$ cat config.mk
export PLATFORM = asap7
export DESIGN_NAME = decode_stage
export DESIGN_NICKNAME = d
export VERILOG_FILES = /design/src/rtl/mips_pkg.sv /design/src/rtl/reg_file.sv /design/src/rtl/decode_stage.sv
export SDC_FILE = /design/constraint.sdc
export NUM_CORES = 2
export LEC_CHECK = 0
export BUFFER_PORTS_ARGS = -buffer_cell BUFx3_ASAP7_75t_R
export CORE_MARGIN = 0.75
export CORE_UTILIZATION = 50
export CORNER = TC
export DETAILED_ROUTE_END_ITERATION = 12
export GPL_TIMING_DRIVEN = 0
export PLACE_DENSITY = 0.71
export RECOVER_POWER = 25
export SYNTH_ARGS = -nofsm -noshare
export SYNTH_HDL_FRONTEND = slang
export SYNTH_SLANG_ARGS = --single-unit
$ cat constraint.sdc
# times in ps, capacitances in fF
create_clock -name clk -period 705 [get_ports clk]
set_input_delay 105.75 -clock clk [delete_from_list [all_inputs] [get_ports clk]]
set_output_delay 105.75 -clock clk [all_outputs]
set_load 3 [all_outputs]
$ cat src/rtl/mips_pkg.sv
// mips_pkg
// Shared definitions for the MIPS decode stage: data/register widths,
// opcode and funct constants, ALU control encodings, next-PC select
// encodings and the packed main-control bundle.
package mips_pkg;

    localparam int DATA_W   = 32;
    localparam int REG_W    = 5;
    localparam int NUM_REGS = 32;

    // Opcodes (instr[31:26])
    localparam logic [5:0] OP_RTYPE = 6'b000000;
    localparam logic [5:0] OP_LW    = 6'b100011;
    localparam logic [5:0] OP_SW    = 6'b101011;
    localparam logic [5:0] OP_ADDI  = 6'b001000;
    localparam logic [5:0] OP_BEQ   = 6'b000100;
    localparam logic [5:0] OP_BNE   = 6'b000101;
    localparam logic [5:0] OP_J     = 6'b000010;

    // R-type funct codes (instr[5:0])
    localparam logic [5:0] FN_ADD = 6'b100000;
    localparam logic [5:0] FN_SUB = 6'b100010;
    localparam logic [5:0] FN_AND = 6'b100100;
    localparam logic [5:0] FN_OR  = 6'b100101;
    localparam logic [5:0] FN_SLT = 6'b101010;

    typedef enum logic [2:0] {
        ALU_AND = 3'b000,
        ALU_OR  = 3'b001,
        ALU_ADD = 3'b010,
        ALU_SUB = 3'b110,
        ALU_SLT = 3'b111
    } alu_ctl_e;

    typedef enum logic [1:0] {
        PCSRC_PLUS4  = 2'b00,
        PCSRC_BRANCH = 2'b01,
        PCSRC_JUMP   = 2'b10
    } pcsrc_e;

    typedef struct packed {
        logic reg_write;
        logic mem_to_reg;
        logic mem_write;
        logic alu_src;
        logic reg_dst;
        logic branch;
    } ctrl_t;

endpackage

$ cat src/rtl/reg_file.sv
// reg_file
// 32 x 32-bit register file: two combinational read ports, one write port
// written on the rising clock edge, write-through bypass so a read of the
// register being written returns the new value in the same cycle.
// Register 0 is hardwired to zero. Asynchronous active-low clear.
//
// Ports:
//   clk        clock, rising edge
//   rst        asynchronous active-low clear of all registers
//   we         write enable
//   wa, wd     write address / data
//   ra1, ra2   read addresses
//   rd1, rd2   read data (combinational)
module reg_file
    import mips_pkg::*;
(
    input  logic              clk,
    input  logic              rst,
    input  logic              we,
    input  logic [REG_W-1:0]  wa,
    input  logic [DATA_W-1:0] wd,
    input  logic [REG_W-1:0]  ra1,
    input  logic [REG_W-1:0]  ra2,
    output logic [DATA_W-1:0] rd1,
    output logic [DATA_W-1:0] rd2
);

    logic [DATA_W-1:0] regs_q [NUM_REGS];
    logic              wr_en;

    // Writes to register 0 are dropped so it can never hold a non-zero value.
    always_comb begin
        wr_en = we && (wa != '0);
    end

    always_ff @(posedge clk or negedge rst) begin
        if (!rst) begin
            for (int i = 0; i < NUM_REGS; i++) begin
                regs_q[i] <= '0;
            end
        end else if (wr_en) begin
            regs_q[wa] <= wd;
        end
    end

    // Bypass only fires for non-zero addresses, so reads of $0 stay zero
    // even while a write to $0 is being attempted.
    always_comb begin
        rd1 = '0;
        if (ra1 != '0) begin
            rd1 = (wr_en && (ra1 == wa)) ? wd : regs_q[ra1];
        end
    end

    always_comb begin
        rd2 = '0;
        if (ra2 != '0) begin
            rd2 = (wr_en && (ra2 == wa)) ? wd : regs_q[ra2];
        end
    end

endmodule

$ cat src/rtl/decode_stage.sv
// decode_stage
// Instruction-decode stage of a 5-stage MIPS pipeline. Holds the IF/ID
// register, the register file and the main control decoder; resolves
// beq/bne/j in decode and returns the next-PC select and targets to fetch.
//
// Ports:
//   clk, rst                 clock (rising edge), async active-low reset
//   instrF, pc_plus4F        fetched instruction and PC+4
//   StallD                   hold IF/ID (hazard unit)
//   ForwardAD/BD, ALUOutM    branch comparator forwarding from MEM
//   RegWriteW/WriteRegW/ResultW  writeback port into the register file
//   PCSrcD                   00 pc+4, 01 branch, 10 jump
//   PCBranchD, JumpAdd       branch and jump targets
//   RD1D, RD2D, SignImmD     operands for ID/EX
//   RsD, RtD, RdD            register fields
//   RegWriteD ... BranchD    control signals, ALUControlD ALU select
module decode_stage
    import mips_pkg::*;
(
    input  logic              clk,
    input  logic              rst,
    input  logic [DATA_W-1:0] instrF,
    input  logic [DATA_W-1:0] pc_plus4F,
    input  logic              StallD,
    input  logic              ForwardAD,
    input  logic              ForwardBD,
    input  logic [DATA_W-1:0] ALUOutM,
    input  logic              RegWriteW,
    input  logic [REG_W-1:0]  WriteRegW,
    input  logic [DATA_W-1:0] ResultW,
    output logic [1:0]        PCSrcD,
    output logic [DATA_W-1:0] PCBranchD,
    output logic [DATA_W-1:0] JumpAdd,
    output logic [DATA_W-1:0] RD1D,
    output logic [DATA_W-1:0] RD2D,
    output logic [DATA_W-1:0] SignImmD,
    output logic [REG_W-1:0]  RsD,
    output logic [REG_W-1:0]  RtD,
    output logic [REG_W-1:0]  RdD,
    output logic              RegWriteD,
    output logic              MemtoRegD,
    output logic              MemWriteD,
    output logic              ALUSrcD,
    output logic              RegDstD,
    output logic              BranchD,
    output logic [2:0]        ALUControlD
);

    logic [DATA_W-1:0]        instr_q, instr_d;
    logic [DATA_W-1:0]        pc_plus4_q, pc_plus4_d;
    logic [5:0]               opcode, funct;
    ctrl_t                    ctrl;
    alu_ctl_e                 alu_ctl;
    logic                     is_beq, is_bne, is_jump;
    logic signed [DATA_W-1:0] sign_imm;
    logic [DATA_W-1:0]        cmp_a, cmp_b;
    logic                     taken;
    pcsrc_e                   pcsrc;

    // ---- IF/ID register ----
    // Stall holds; a redirect from this cycle's branch/jump squashes the
    // wrong-path fetch by loading zeros (a bubble).
    always_comb begin
        instr_d    = instr_q;
        pc_plus4_d = pc_plus4_q;
        if (!StallD) begin
            if (pcsrc != PCSRC_PLUS4) begin
                instr_d    = '0;
                pc_plus4_d = '0;
            end else begin
                instr_d    = instrF;
                pc_plus4_d = pc_plus4F;
            end
        end
    end

    always_ff @(posedge clk or negedge rst) begin
        if (!rst) begin
            instr_q    <= '0;
            pc_plus4_q <= '0;
        end else begin
            instr_q    <= instr_d;
            pc_plus4_q <= pc_plus4_d;
        end
    end

    // ---- Decode stage ----
    assign opcode = instr_q[31:26];
    assign funct  = instr_q[5:0];

    // The all-zero word (bubble / reset contents) decodes with every control
    // bit low; it is sll $0,$0,0, which has no architectural effect anyway.
    always_comb begin
        ctrl    = '0;
        alu_ctl = ALU_AND;
        is_beq  = 1'b0;
        is_bne  = 1'b0;
        is_jump = 1'b0;
        case (opcode)
            OP_RTYPE: begin
                if (instr_q != '0) begin
                    ctrl.reg_write = 1'b1;
                    ctrl.reg_dst   = 1'b1;
                    case (funct)
                        FN_ADD:  alu_ctl = ALU_ADD;
                        FN_SUB:  alu_ctl = ALU_SUB;
                        FN_AND:  alu_ctl = ALU_AND;
                        FN_OR:   alu_ctl = ALU_OR;
                        FN_SLT:  alu_ctl = ALU_SLT;
                        default: alu_ctl = ALU_ADD;
                    endcase
                end
            end
            OP_LW: begin
                ctrl.reg_write  = 1'b1;
                ctrl.alu_src    = 1'b1;
                ctrl.mem_to_reg = 1'b1;
                alu_ctl         = ALU_ADD;
            end
            OP_SW: begin
                ctrl.mem_write = 1'b1;
                ctrl.alu_src   = 1'b1;
                alu_ctl        = ALU_ADD;
            end
            OP_ADDI: begin
                ctrl.reg_write = 1'b1;
                ctrl.alu_src   = 1'b1;
                alu_ctl        = ALU_ADD;
            end
            OP_BEQ: begin
                ctrl.branch = 1'b1;
                alu_ctl     = ALU_SUB;
                is_beq      = 1'b1;
            end
            OP_BNE: begin
                ctrl.branch = 1'b1;
                alu_ctl     = ALU_SUB;
                is_bne      = 1'b1;
            end
            OP_J: begin
                is_jump = 1'b1;
            end
            default: begin
                ctrl = '0;
            end
        endcase
    end

    reg_file u_reg_file (
        .clk (clk),
        .rst (rst),
        .we  (RegWriteW),
        .wa  (WriteRegW),
        .wd  (ResultW),
        .ra1 (instr_q[25:21]),
        .ra2 (instr_q[20:16]),
        .rd1 (RD1D),
        .rd2 (RD2D)
    );

    assign sign_imm = {{16{instr_q[15]}}, instr_q[15:0]};

    always_comb begin
        cmp_a = ForwardAD ? ALUOutM : RD1D;
        cmp_b = ForwardBD ? ALUOutM : RD2D;
        taken = (is_beq && (cmp_a == cmp_b)) || (is_bne && (cmp_a != cmp_b));
    end

    // A stalled instruction must not redirect fetch; it resolves again on
    // the cycle the stall releases.
    always_comb begin
        pcsrc = PCSRC_PLUS4;
        if (!StallD) begin
            if (taken) begin
                pcsrc = PCSRC_BRANCH;
            end else if (is_jump) begin
                pcsrc = PCSRC_JUMP;
            end
        end
    end

    assign PCSrcD      = pcsrc;
    assign SignImmD    = sign_imm;
    assign PCBranchD   = pc_plus4_q + {sign_imm[DATA_W-3:0], 2'b00};
    assign JumpAdd     = {pc_plus4_q[31:28], instr_q[25:0], 2'b00};
    assign RsD         = instr_q[25:21];
    assign RtD         = instr_q[20:16];
    assign RdD         = instr_q[15:11];
    assign RegWriteD   = ctrl.reg_write;
    assign MemtoRegD   = ctrl.mem_to_reg;
    assign MemWriteD   = ctrl.mem_write;
    assign ALUSrcD     = ctrl.alu_src;
    assign RegDstD     = ctrl.reg_dst;
    assign BranchD     = ctrl.branch;
    assign ALUControlD = alu_ctl;

endmodule
# [After elaboration in Yosys (flattened, before gate mapping)]
# Index checks and enable logic that the tools add are counted.
[op_classes] muxes=33 add_sub_neg=1 n_lt_le_gt_ge=4 n_eq_ne=14 reduce_logical=16 bitwise=3
[ops] operator="bitwise mux 1024 bit" count=1
[ops] operator="2-to-1 mux 32 bit" count=13
[ops] operator="binary-select mux 32 bit (select 5 bit)" count=2
[ops] operator="demux 32 bit (select 5 bit)" count=1
[ops] operator="== test 6 bit (second input constant)" count=6
[ops] operator="adder 32 bit" count=1
[ops] operator="== test 32 bit" count=1
[ops] operator="inequality test 32 bit" count=1
[ops] operator="nonzero test 32 bit" count=1
[ops] operator="greater-or-equal comparator 6 bit (second input constant)" count=3
[ops] operator="NOT 5 -> 6 bit" count=3
[ops] operator="nonzero test 5 bit" count=3
[ops] operator="== test 6 x 3 -> 1 bit (second input constant)" count=2
[ops] operator="one-hot mux 3 bit (4 select lines)" count=1
[ops] operator="== test 5 bit" count=2
[ops] operator="2-to-1 mux 1 bit" count=9
[ops] operator="one-hot mux 3 bit (3 select lines)" count=1
[ops] operator="== test 6 x 2 -> 1 bit (second input constant)" count=1
[ops] operator="== test 6 x 4 -> 1 bit (second input constant)" count=1
[ops] operator="logical AND 1 bit" count=6
[ops] operator="logical NOT 6 bit" count=1
[ops] operator="less-than comparator 6 x 1 -> 1 bit (second input constant)" count=1
[ops] operator="2-to-1 mux 2 bit" count=3
[ops] operator="OR reduction 2 bit" count=2
[ops] operator="5 further kinds" count=5
[totals] out_inout_bits=186 elab_cells=105 regBits=1088 in_bits=139

# [Longest topological paths before layout]
[logic_depth] ltp_word=14 mapped_depth=19 ltp_nobuf=16

# [By module]
# From an unflattened synthesis, not the netlist that was laid out.
[unflattened] cells_unflattened=7704 hier_area_um2=1013.325
[modules_own_cells] module="reg_file" seq_area_each_um2=376.047 area_per_inst_um2=912.927 instances=1 cells_each=6944
[modules_own_cells] module="decode_stage" seq_area_each_um2=24.261 area_per_inst_um2=100.398 instances=1 cells_each=760

# [Least setup slack after synthesis]
# OpenSTA, ideal clock, no wires.
[synth_timing] path_type="input to output" from="input port WriteRegW[2]" to="output port PCSrcD[0]" stages=16 path_buffers=4 path_slack_ps=1.9 required_time_ps=599.2 t_arrival_ps=597.4 path_cell_list="BUFx3 XNOR2x2 OR4x1 OA21x2 BUFx3 BUFx6f AND2x2 NAND3x1 AND5x1 OAI21x1 OR4x1 OR5x1 OR4x1 OR4x1 BUFx2 AOI21x1"
[synth_between] elab_chain_len=11 word_cells_on_any_way=19 classes_between="eq/ne: 4; mux: 8; reduce/logical: 7"
[synth_rtl] item="from (decl)" line="decode_stage.sv:29" source="input logic [REG_W-1:0] WriteRegW,"
[synth_rtl] item="nonzero test 5 bit" line="reg_file.sv:33" source="wr_en = we && (wa != '0);"
[synth_rtl] item="logical AND 1 bit" line="reg_file.sv:33"
[synth_rtl] item="logical AND 1 bit, on equally long branches" line="reg_file.sv:51, reg_file.sv:58"
[synth_rtl] item="2-to-1 mux 32 bit, on equally long branches" line="reg_file.sv:51, reg_file.sv:58"
[synth_rtl] item="2-to-1 mux 32 bit, on equally long branches" line="reg_file.sv:50, reg_file.sv:57"
[synth_rtl] item="2-to-1 mux 32 bit, on equally long branches" line="decode_stage.sv:164, decode_stage.sv:165"
[synth_rtl] item="== test 32 bit or inequality test 32 bit (tied branches)" line="decode_stage.sv:166" source="taken = (is_beq && (cmp_a == cmp_b)) || (is_bne && (cmp_a != cmp_b));"
[synth_rtl] item="logical AND 1 bit" line="decode_stage.sv:166"
[synth_rtl] item="logical OR 1 bit *" line="decode_stage.sv:166"
[synth_rtl] item="2-to-1 mux 2 bit *" line="decode_stage.sv:174" source="if (taken) begin"
[synth_rtl] item="2-to-1 mux 2 bit *" line="decode_stage.sv:173" source="if (!StallD) begin"
[synth_rtl] item="to (decl)" line="decode_stage.sv:31" source="output logic [1:0] PCSrcD,"
# Every way passes the cells marked *; elsewhere a longest branch is shown, timed or not.

# [Final worst setup path]
[layout_timing] from="register instr_q[22]" to="output port PCSrcD[0]"
[layout_between] elab_chain_len=12 word_cells_on_any_way=17 classes_between="eq/ne: 3; mux: 8; bitwise: 1; reduce/logical: 5"
[layout_rtl] item="from (decl)" line="decode_stage.sv:49" source="logic [DATA_W-1:0] instr_q, instr_d;"
[layout_rtl] item="from (signal assigned)" line="decode_stage.sv:82" source="instr_q <= instr_d;"
[layout_rtl] item="NOT 5 -> 6 bit (implied by the code)" line="reg_file.sv:51" source="rd1 = (wr_en && (ra1 == wa)) ? wd : regs_q[ra1];"
[layout_rtl] item="binary-select mux 32 bit (select 5 bit)" line="reg_file.sv:51"
[layout_rtl] item="2-to-1 mux 32 bit (implied by the code) (2 in a row)" line="reg_file.sv:51"
[layout_rtl] item="2-to-1 mux 32 bit" line="reg_file.sv:51"
[layout_rtl] item="2-to-1 mux 32 bit *" line="reg_file.sv:50" source="if (ra1 != '0) begin"
[layout_rtl] item="2-to-1 mux 32 bit *" line="decode_stage.sv:164" source="cmp_a = ForwardAD ? ALUOutM : RD1D;"
[layout_rtl] item="== test 32 bit or inequality test 32 bit (tied branches)" line="decode_stage.sv:166"
[layout_rtl] item="logical AND 1 bit" line="decode_stage.sv:166"
[layout_rtl] item="logical OR 1 bit *" line="decode_stage.sv:166"
[layout_rtl] item="2-to-1 mux 2 bit *" line="decode_stage.sv:174"
[layout_rtl] item="2-to-1 mux 2 bit *" line="decode_stage.sv:173"
# Every way passes the cells marked *; elsewhere a longest branch is shown, timed or not. The select of a mux whose other input is x is not followed.

==> impl_metrics.py <==
metrics = {
    "outcome": {
        "run_status": "finished, violations left",
        "failed_checks": "capacitance limit, slew limit, setup timing",
    },
    "floorplanning": {
        "die_h_um": 47.25,
        "initial_utilization": 0.5013,
        "num_rows": 169,
        "io_pins": 325,
        "die_area_um2": 2232,
        "dieWidth_um": 47.25,
        "core-area_um2": 2087,
    },
    "final_layout": {
        "layout-drive-gt1-share": 0.3077,
        "area.growth.synth_to_final_pct": 14.61,
        "leading_cell_type_in_the_layout_fill_and_taps_excluded": "AO21x1",
        "multiInputGateArea_um2": 563.3,
        "final_nets": 9792,
        "filler_cell_count": 11004,
        "ff_latch_area_um2": 400.3,
        "insertedDiodeCount": 0,
        "commonest_non_fill_non_tap_cells_in_the_layout": "AO21x1, NOR2x1, DFFASRHQNx1, TIEHIx1, AND2x2",
    },
    "logic_synthesis": {
        "ys_types": 50,
        "netlist.area_leader.share": 0.3826,
        "syn-cell-area_um2": 1046,
        "synth_warn": 1,
        "synth.avg_cell_area_um2": 0.1293,
        "async_set_reset_flop_share_out_of_synthesis": 1.000,
        "synth.largest_area_cell": "DFFASRHQNx1",
        "syn-instance-count": 8094,
        "ys_top_cells_by_area": "DFFASRHQNx1, AO21x1, NOR2x1, BUFx2, OA211x2",
        "yosys_register_bits": 1056,
        "synthFlopType": "DFFASRHQNx1",
        "synth_seq_area_share": 0.3826,
    },
    "sta": {
        "slew-limit-headroom": -0.8730,
        "rsz0062_at_grt": "true",
        "post-route-worst-setup-slack_ps": -201.1,
        "finalSetupViolCount": 382,
        "maxClockFrequency_mhz": 1104,
        "max_slew.worst_pin.slew_ps": 599.4,
        "period_share": 1.285,
        "setup_tns_ps": -31987,
        "slew_violations": 431,
        "finalCriticalPeriod_ps": 906.1,
        "hold_viol_final": 0,
        "worst_clock_skew_ps": 20.94,
    },
    "critical_path": {
        "required_time_at_the_worst_slack_endpoint_ps": 599,
        "path_delay_family": "simple AND/OR/NAND/NOR gates",
        "crit_path_cell_trace": "BUFx4f > BUFx4f > NOR2x2 > BUFx2 > AOI211x1 > OR3x1 > AO32x2 > BUFx2 > XOR2x2 > AO221x1 > OR5x1 > OR4x1 > OR4x1 > BUFx3 > AOI21x1 > BUFx3",
        "reg2reg_depth": 16,
        "reg2reg_to": "pc_plus4_q[25]",
        "critPathMaxFanout": 10,
        "max_stage_delay_ps": 64,
        "launching_point_of_the_worst_reg2reg_path": "instr_q[22]",
        "type_of_the_setup_path_with_the_least_slack": "reg -> out",
        "critPathArrivalTime_ps": 800,
        "critPathBufInv": 6,
        "timing.critical_path.from_type": "flop",
        "setup.reg_to_reg.worst_slack_ps": -41,
        "worst_setup_path_end_kind": "primary output",
        "cpMaxStageDelayCell": "BUFx2",
    },
    "global_routing": {
        "grt-ovfl-total": 0,
        "first_pass_grt_wire_length_mm": 71.32,
        "grt_max_degree": 124,
        "grt_pass1_vias": 82602,
        "grt_util_all_layers": 0.2930,
    },
    "route": {
        "viasPerCell": 10.59,
        "detailroute.wirelength.m4_mm": 13.49,
        "drt_pre_antenna_iters": 7,
        "detailroute.wirelength.m3_mm": 21.37,
        "post-route-drc-count": 0,
        "routed_wire_length_per_instance_um": 5.646,
        "drtAntennaViolNets": 0,
        "drt_wl_total_mm": 57.16,
        "route.vias.total": 107192,
        "drt_first_iter_violations": 5463,
        "wl_m2_mm": 11.92,
    },
    "power_and_ir_drop": {
        "power.clock.fraction": 0.218,
        "p_int_mw": 4.712,
        "cellPowerDensity_nw_per_um2": 6443,
        "power.sequential.fraction": 0.352,
        "ir_drop_v": 0.003390,
        "cellLeakagePower_nw": 841.9,
        "netSwitchingFraction": 0.3900,
        "power.share.combinational": 0.429,
        "p_sw_mw": 3.013,
    },
    "place": {
        "finalWeightedCongestion": 0.8767,
        "dp_slack_ps": -157.4,
        "hpwlAfterDp_mm": 42.55,
        "buffer_ports.inserted": 321,
    },
    "hold_path": {
        "holdPathStages": 2,
        "holdCritPathClass": "in -> reg",
        "min_delay_worst_endpoint": "u_reg_file.regs_q[910]",
        "worst_hold_startpoint": "ResultW[14]",
    },
    "cts": {
        "cts.sink_count": 1056,
        "worstSkewPairLatency_ps": 115,
        "clk_pin_slew_worst_paths_ps": 19,
        "number_of_buffers_on_the_longest_clock_path": 3,
        "tritoncts": "done",
        "cts_root_buf": "BUFx16f",
        "numCtsBuffers": 60,
        "htreeDepth": 2,
    },
    "flow_run": {
        "max_cap_viols": 3,
    },
}
-- routing by layer --
| metal | vias to the layer above | GRT usage | share of wire |
|---|---|---|---|
| M7 | - | 0.005032 | 0.0041 |
| M6 | 154 | 0.02755 | 0.034 |
| M5 | 1538 | 0.2343 | 0.14 |
| M4 | 5655 | 0.2545 | 0.24 |
| M3 | 16369 | 0.4818 | 0.37 |
| M2 | 53587 | 0.4956 | 0.21 |
| M1 | 29889 | - | - |
-- worst register-to-register path, stage by stage, from the launching register on --
cell         delay (ps)
DFFASRHQNx1          60
BUFx4f               31
BUFx4f               42
NOR2x2               45
BUFx2                67
AOI211x1             72
OR3x1                41
AO32x2               47
BUFx2                34
XOR2x2               30
AO221x1              32
OR5x1                51
OR4x1                43
OR4x1                41
BUFx6f               27
BUFx3                34
AO32x1               36
-- how the worst max path moves through the flow --
stage                     slack, ps                endpoint    startpoint  cells past startpoint
after CTS                      -162               PCSrcD[0]   instr_q[21]                     16
after global placement         -899  u_reg_file.regs_q[388]           rst                      1
after global routing           -177               PCSrcD[0]   instr_q[21]                     16
after detailed placement       -157               PCSrcD[0]   instr_q[24]                     15
final                          -201               PCSrcD[0]   instr_q[22]                     16
after floorplan                   2               PCSrcD[0]  WriteRegW[2]                     16
-- cell usage after synthesis (49+ instances only) --
library cell and number:
AO21x1 1693, NOR2x1 1064, DFFASRHQNx1 1056, BUFx2 833, AND2x2 607, OA211x2 489
NAND2x1 487, INVx1 414, OR3x1 237, AND3x1 167, OA21x2 140, AO221x1 103
AO32x1 85, OAI21x1 70, XOR2x2 54, XNOR2x2 53, AO22x1 49
-- sequential cells by signal (all words and copies together) (netlist names) --
| signal | cells |
|---|---|
| pc_plus4_q | 32 |
| instr_q | 32 |
| u_reg_file.regs_q | 992 |
-- timing repair --
action                                 CTS  global route
hold buffers                             1             0
pin swaps                               75            43
gates cloned                             4             2
resized for setup                      585            33
setup endpoints to repair              101            68
setup buffers                           80            24
endpoints found under the hold margin   57             0
-- cell families after synthesis --
family	count (synthesis)	synth area share
adders and majority gates	17	0.002271
buffers and inverters	1307	0.08076
AOI/OAI and AO/OA	2850	0.2826
DFF	1056	0.3826
and+or+nand+nor	2755	0.2353
other	2	0.00008361
xor gates and xnor gates	107	0.01640
-- area by class of cell --
| type | instances | share of cell area |
|---|---|---|
| Clock inverter | 33 | 0.004183 |
| Timing Repair Buffer | 439 | 0.03572 |
| Sequential cell | 1056 | 0.3338 |
| Tie cell | 1058 | 0.03859 |
| Multi-Input combinational cell | 5729 | 0.4698 |
| Buffer | 891 | 0.06777 |
| Inverter | 416 | 0.01532 |
| Tap cell | 423 | 0.01029 |
| Clock buffer | 80 | 0.02454 |
-- power groups by stage --
| stage | sequential [mW] | clock, mW | combinational [mW] |
|---|---|---|---|
| 2_1_floorplan | 2.57 | 0 | 2.27 |
| 3_3_place_gp | 2.77 | 0 | 2.97 |
| 3_5_place_dp | 2.72 | 0 | 3.01 |
| 4_1_cts | 2.69 | 1.66 | 3.12 |
| 5_1_grt | 2.72 | 1.71 | 3.27 |
| 6_report | 2.72 | 1.69 | 3.32 |
-- stage by stage --
step	std cells	hold WS [ps]	cell area, um^2	util	total power, mW
6_report	10125	29.08	1199	0.5746	7.726
5_1_grt	10125	26.06	1199	0.5746	7.697
3_3_place_gp	9894	68.10	1133	0.5428	5.738
4_1_cts	10102	4.926	1197	0.5737	7.464
3_5_place_dp	9904	68.68	1137	0.5450	5.725
2_1_floorplan	9150	66.53	1093	-	4.836
Note: power is estimated with default switching activity, not from simulation.
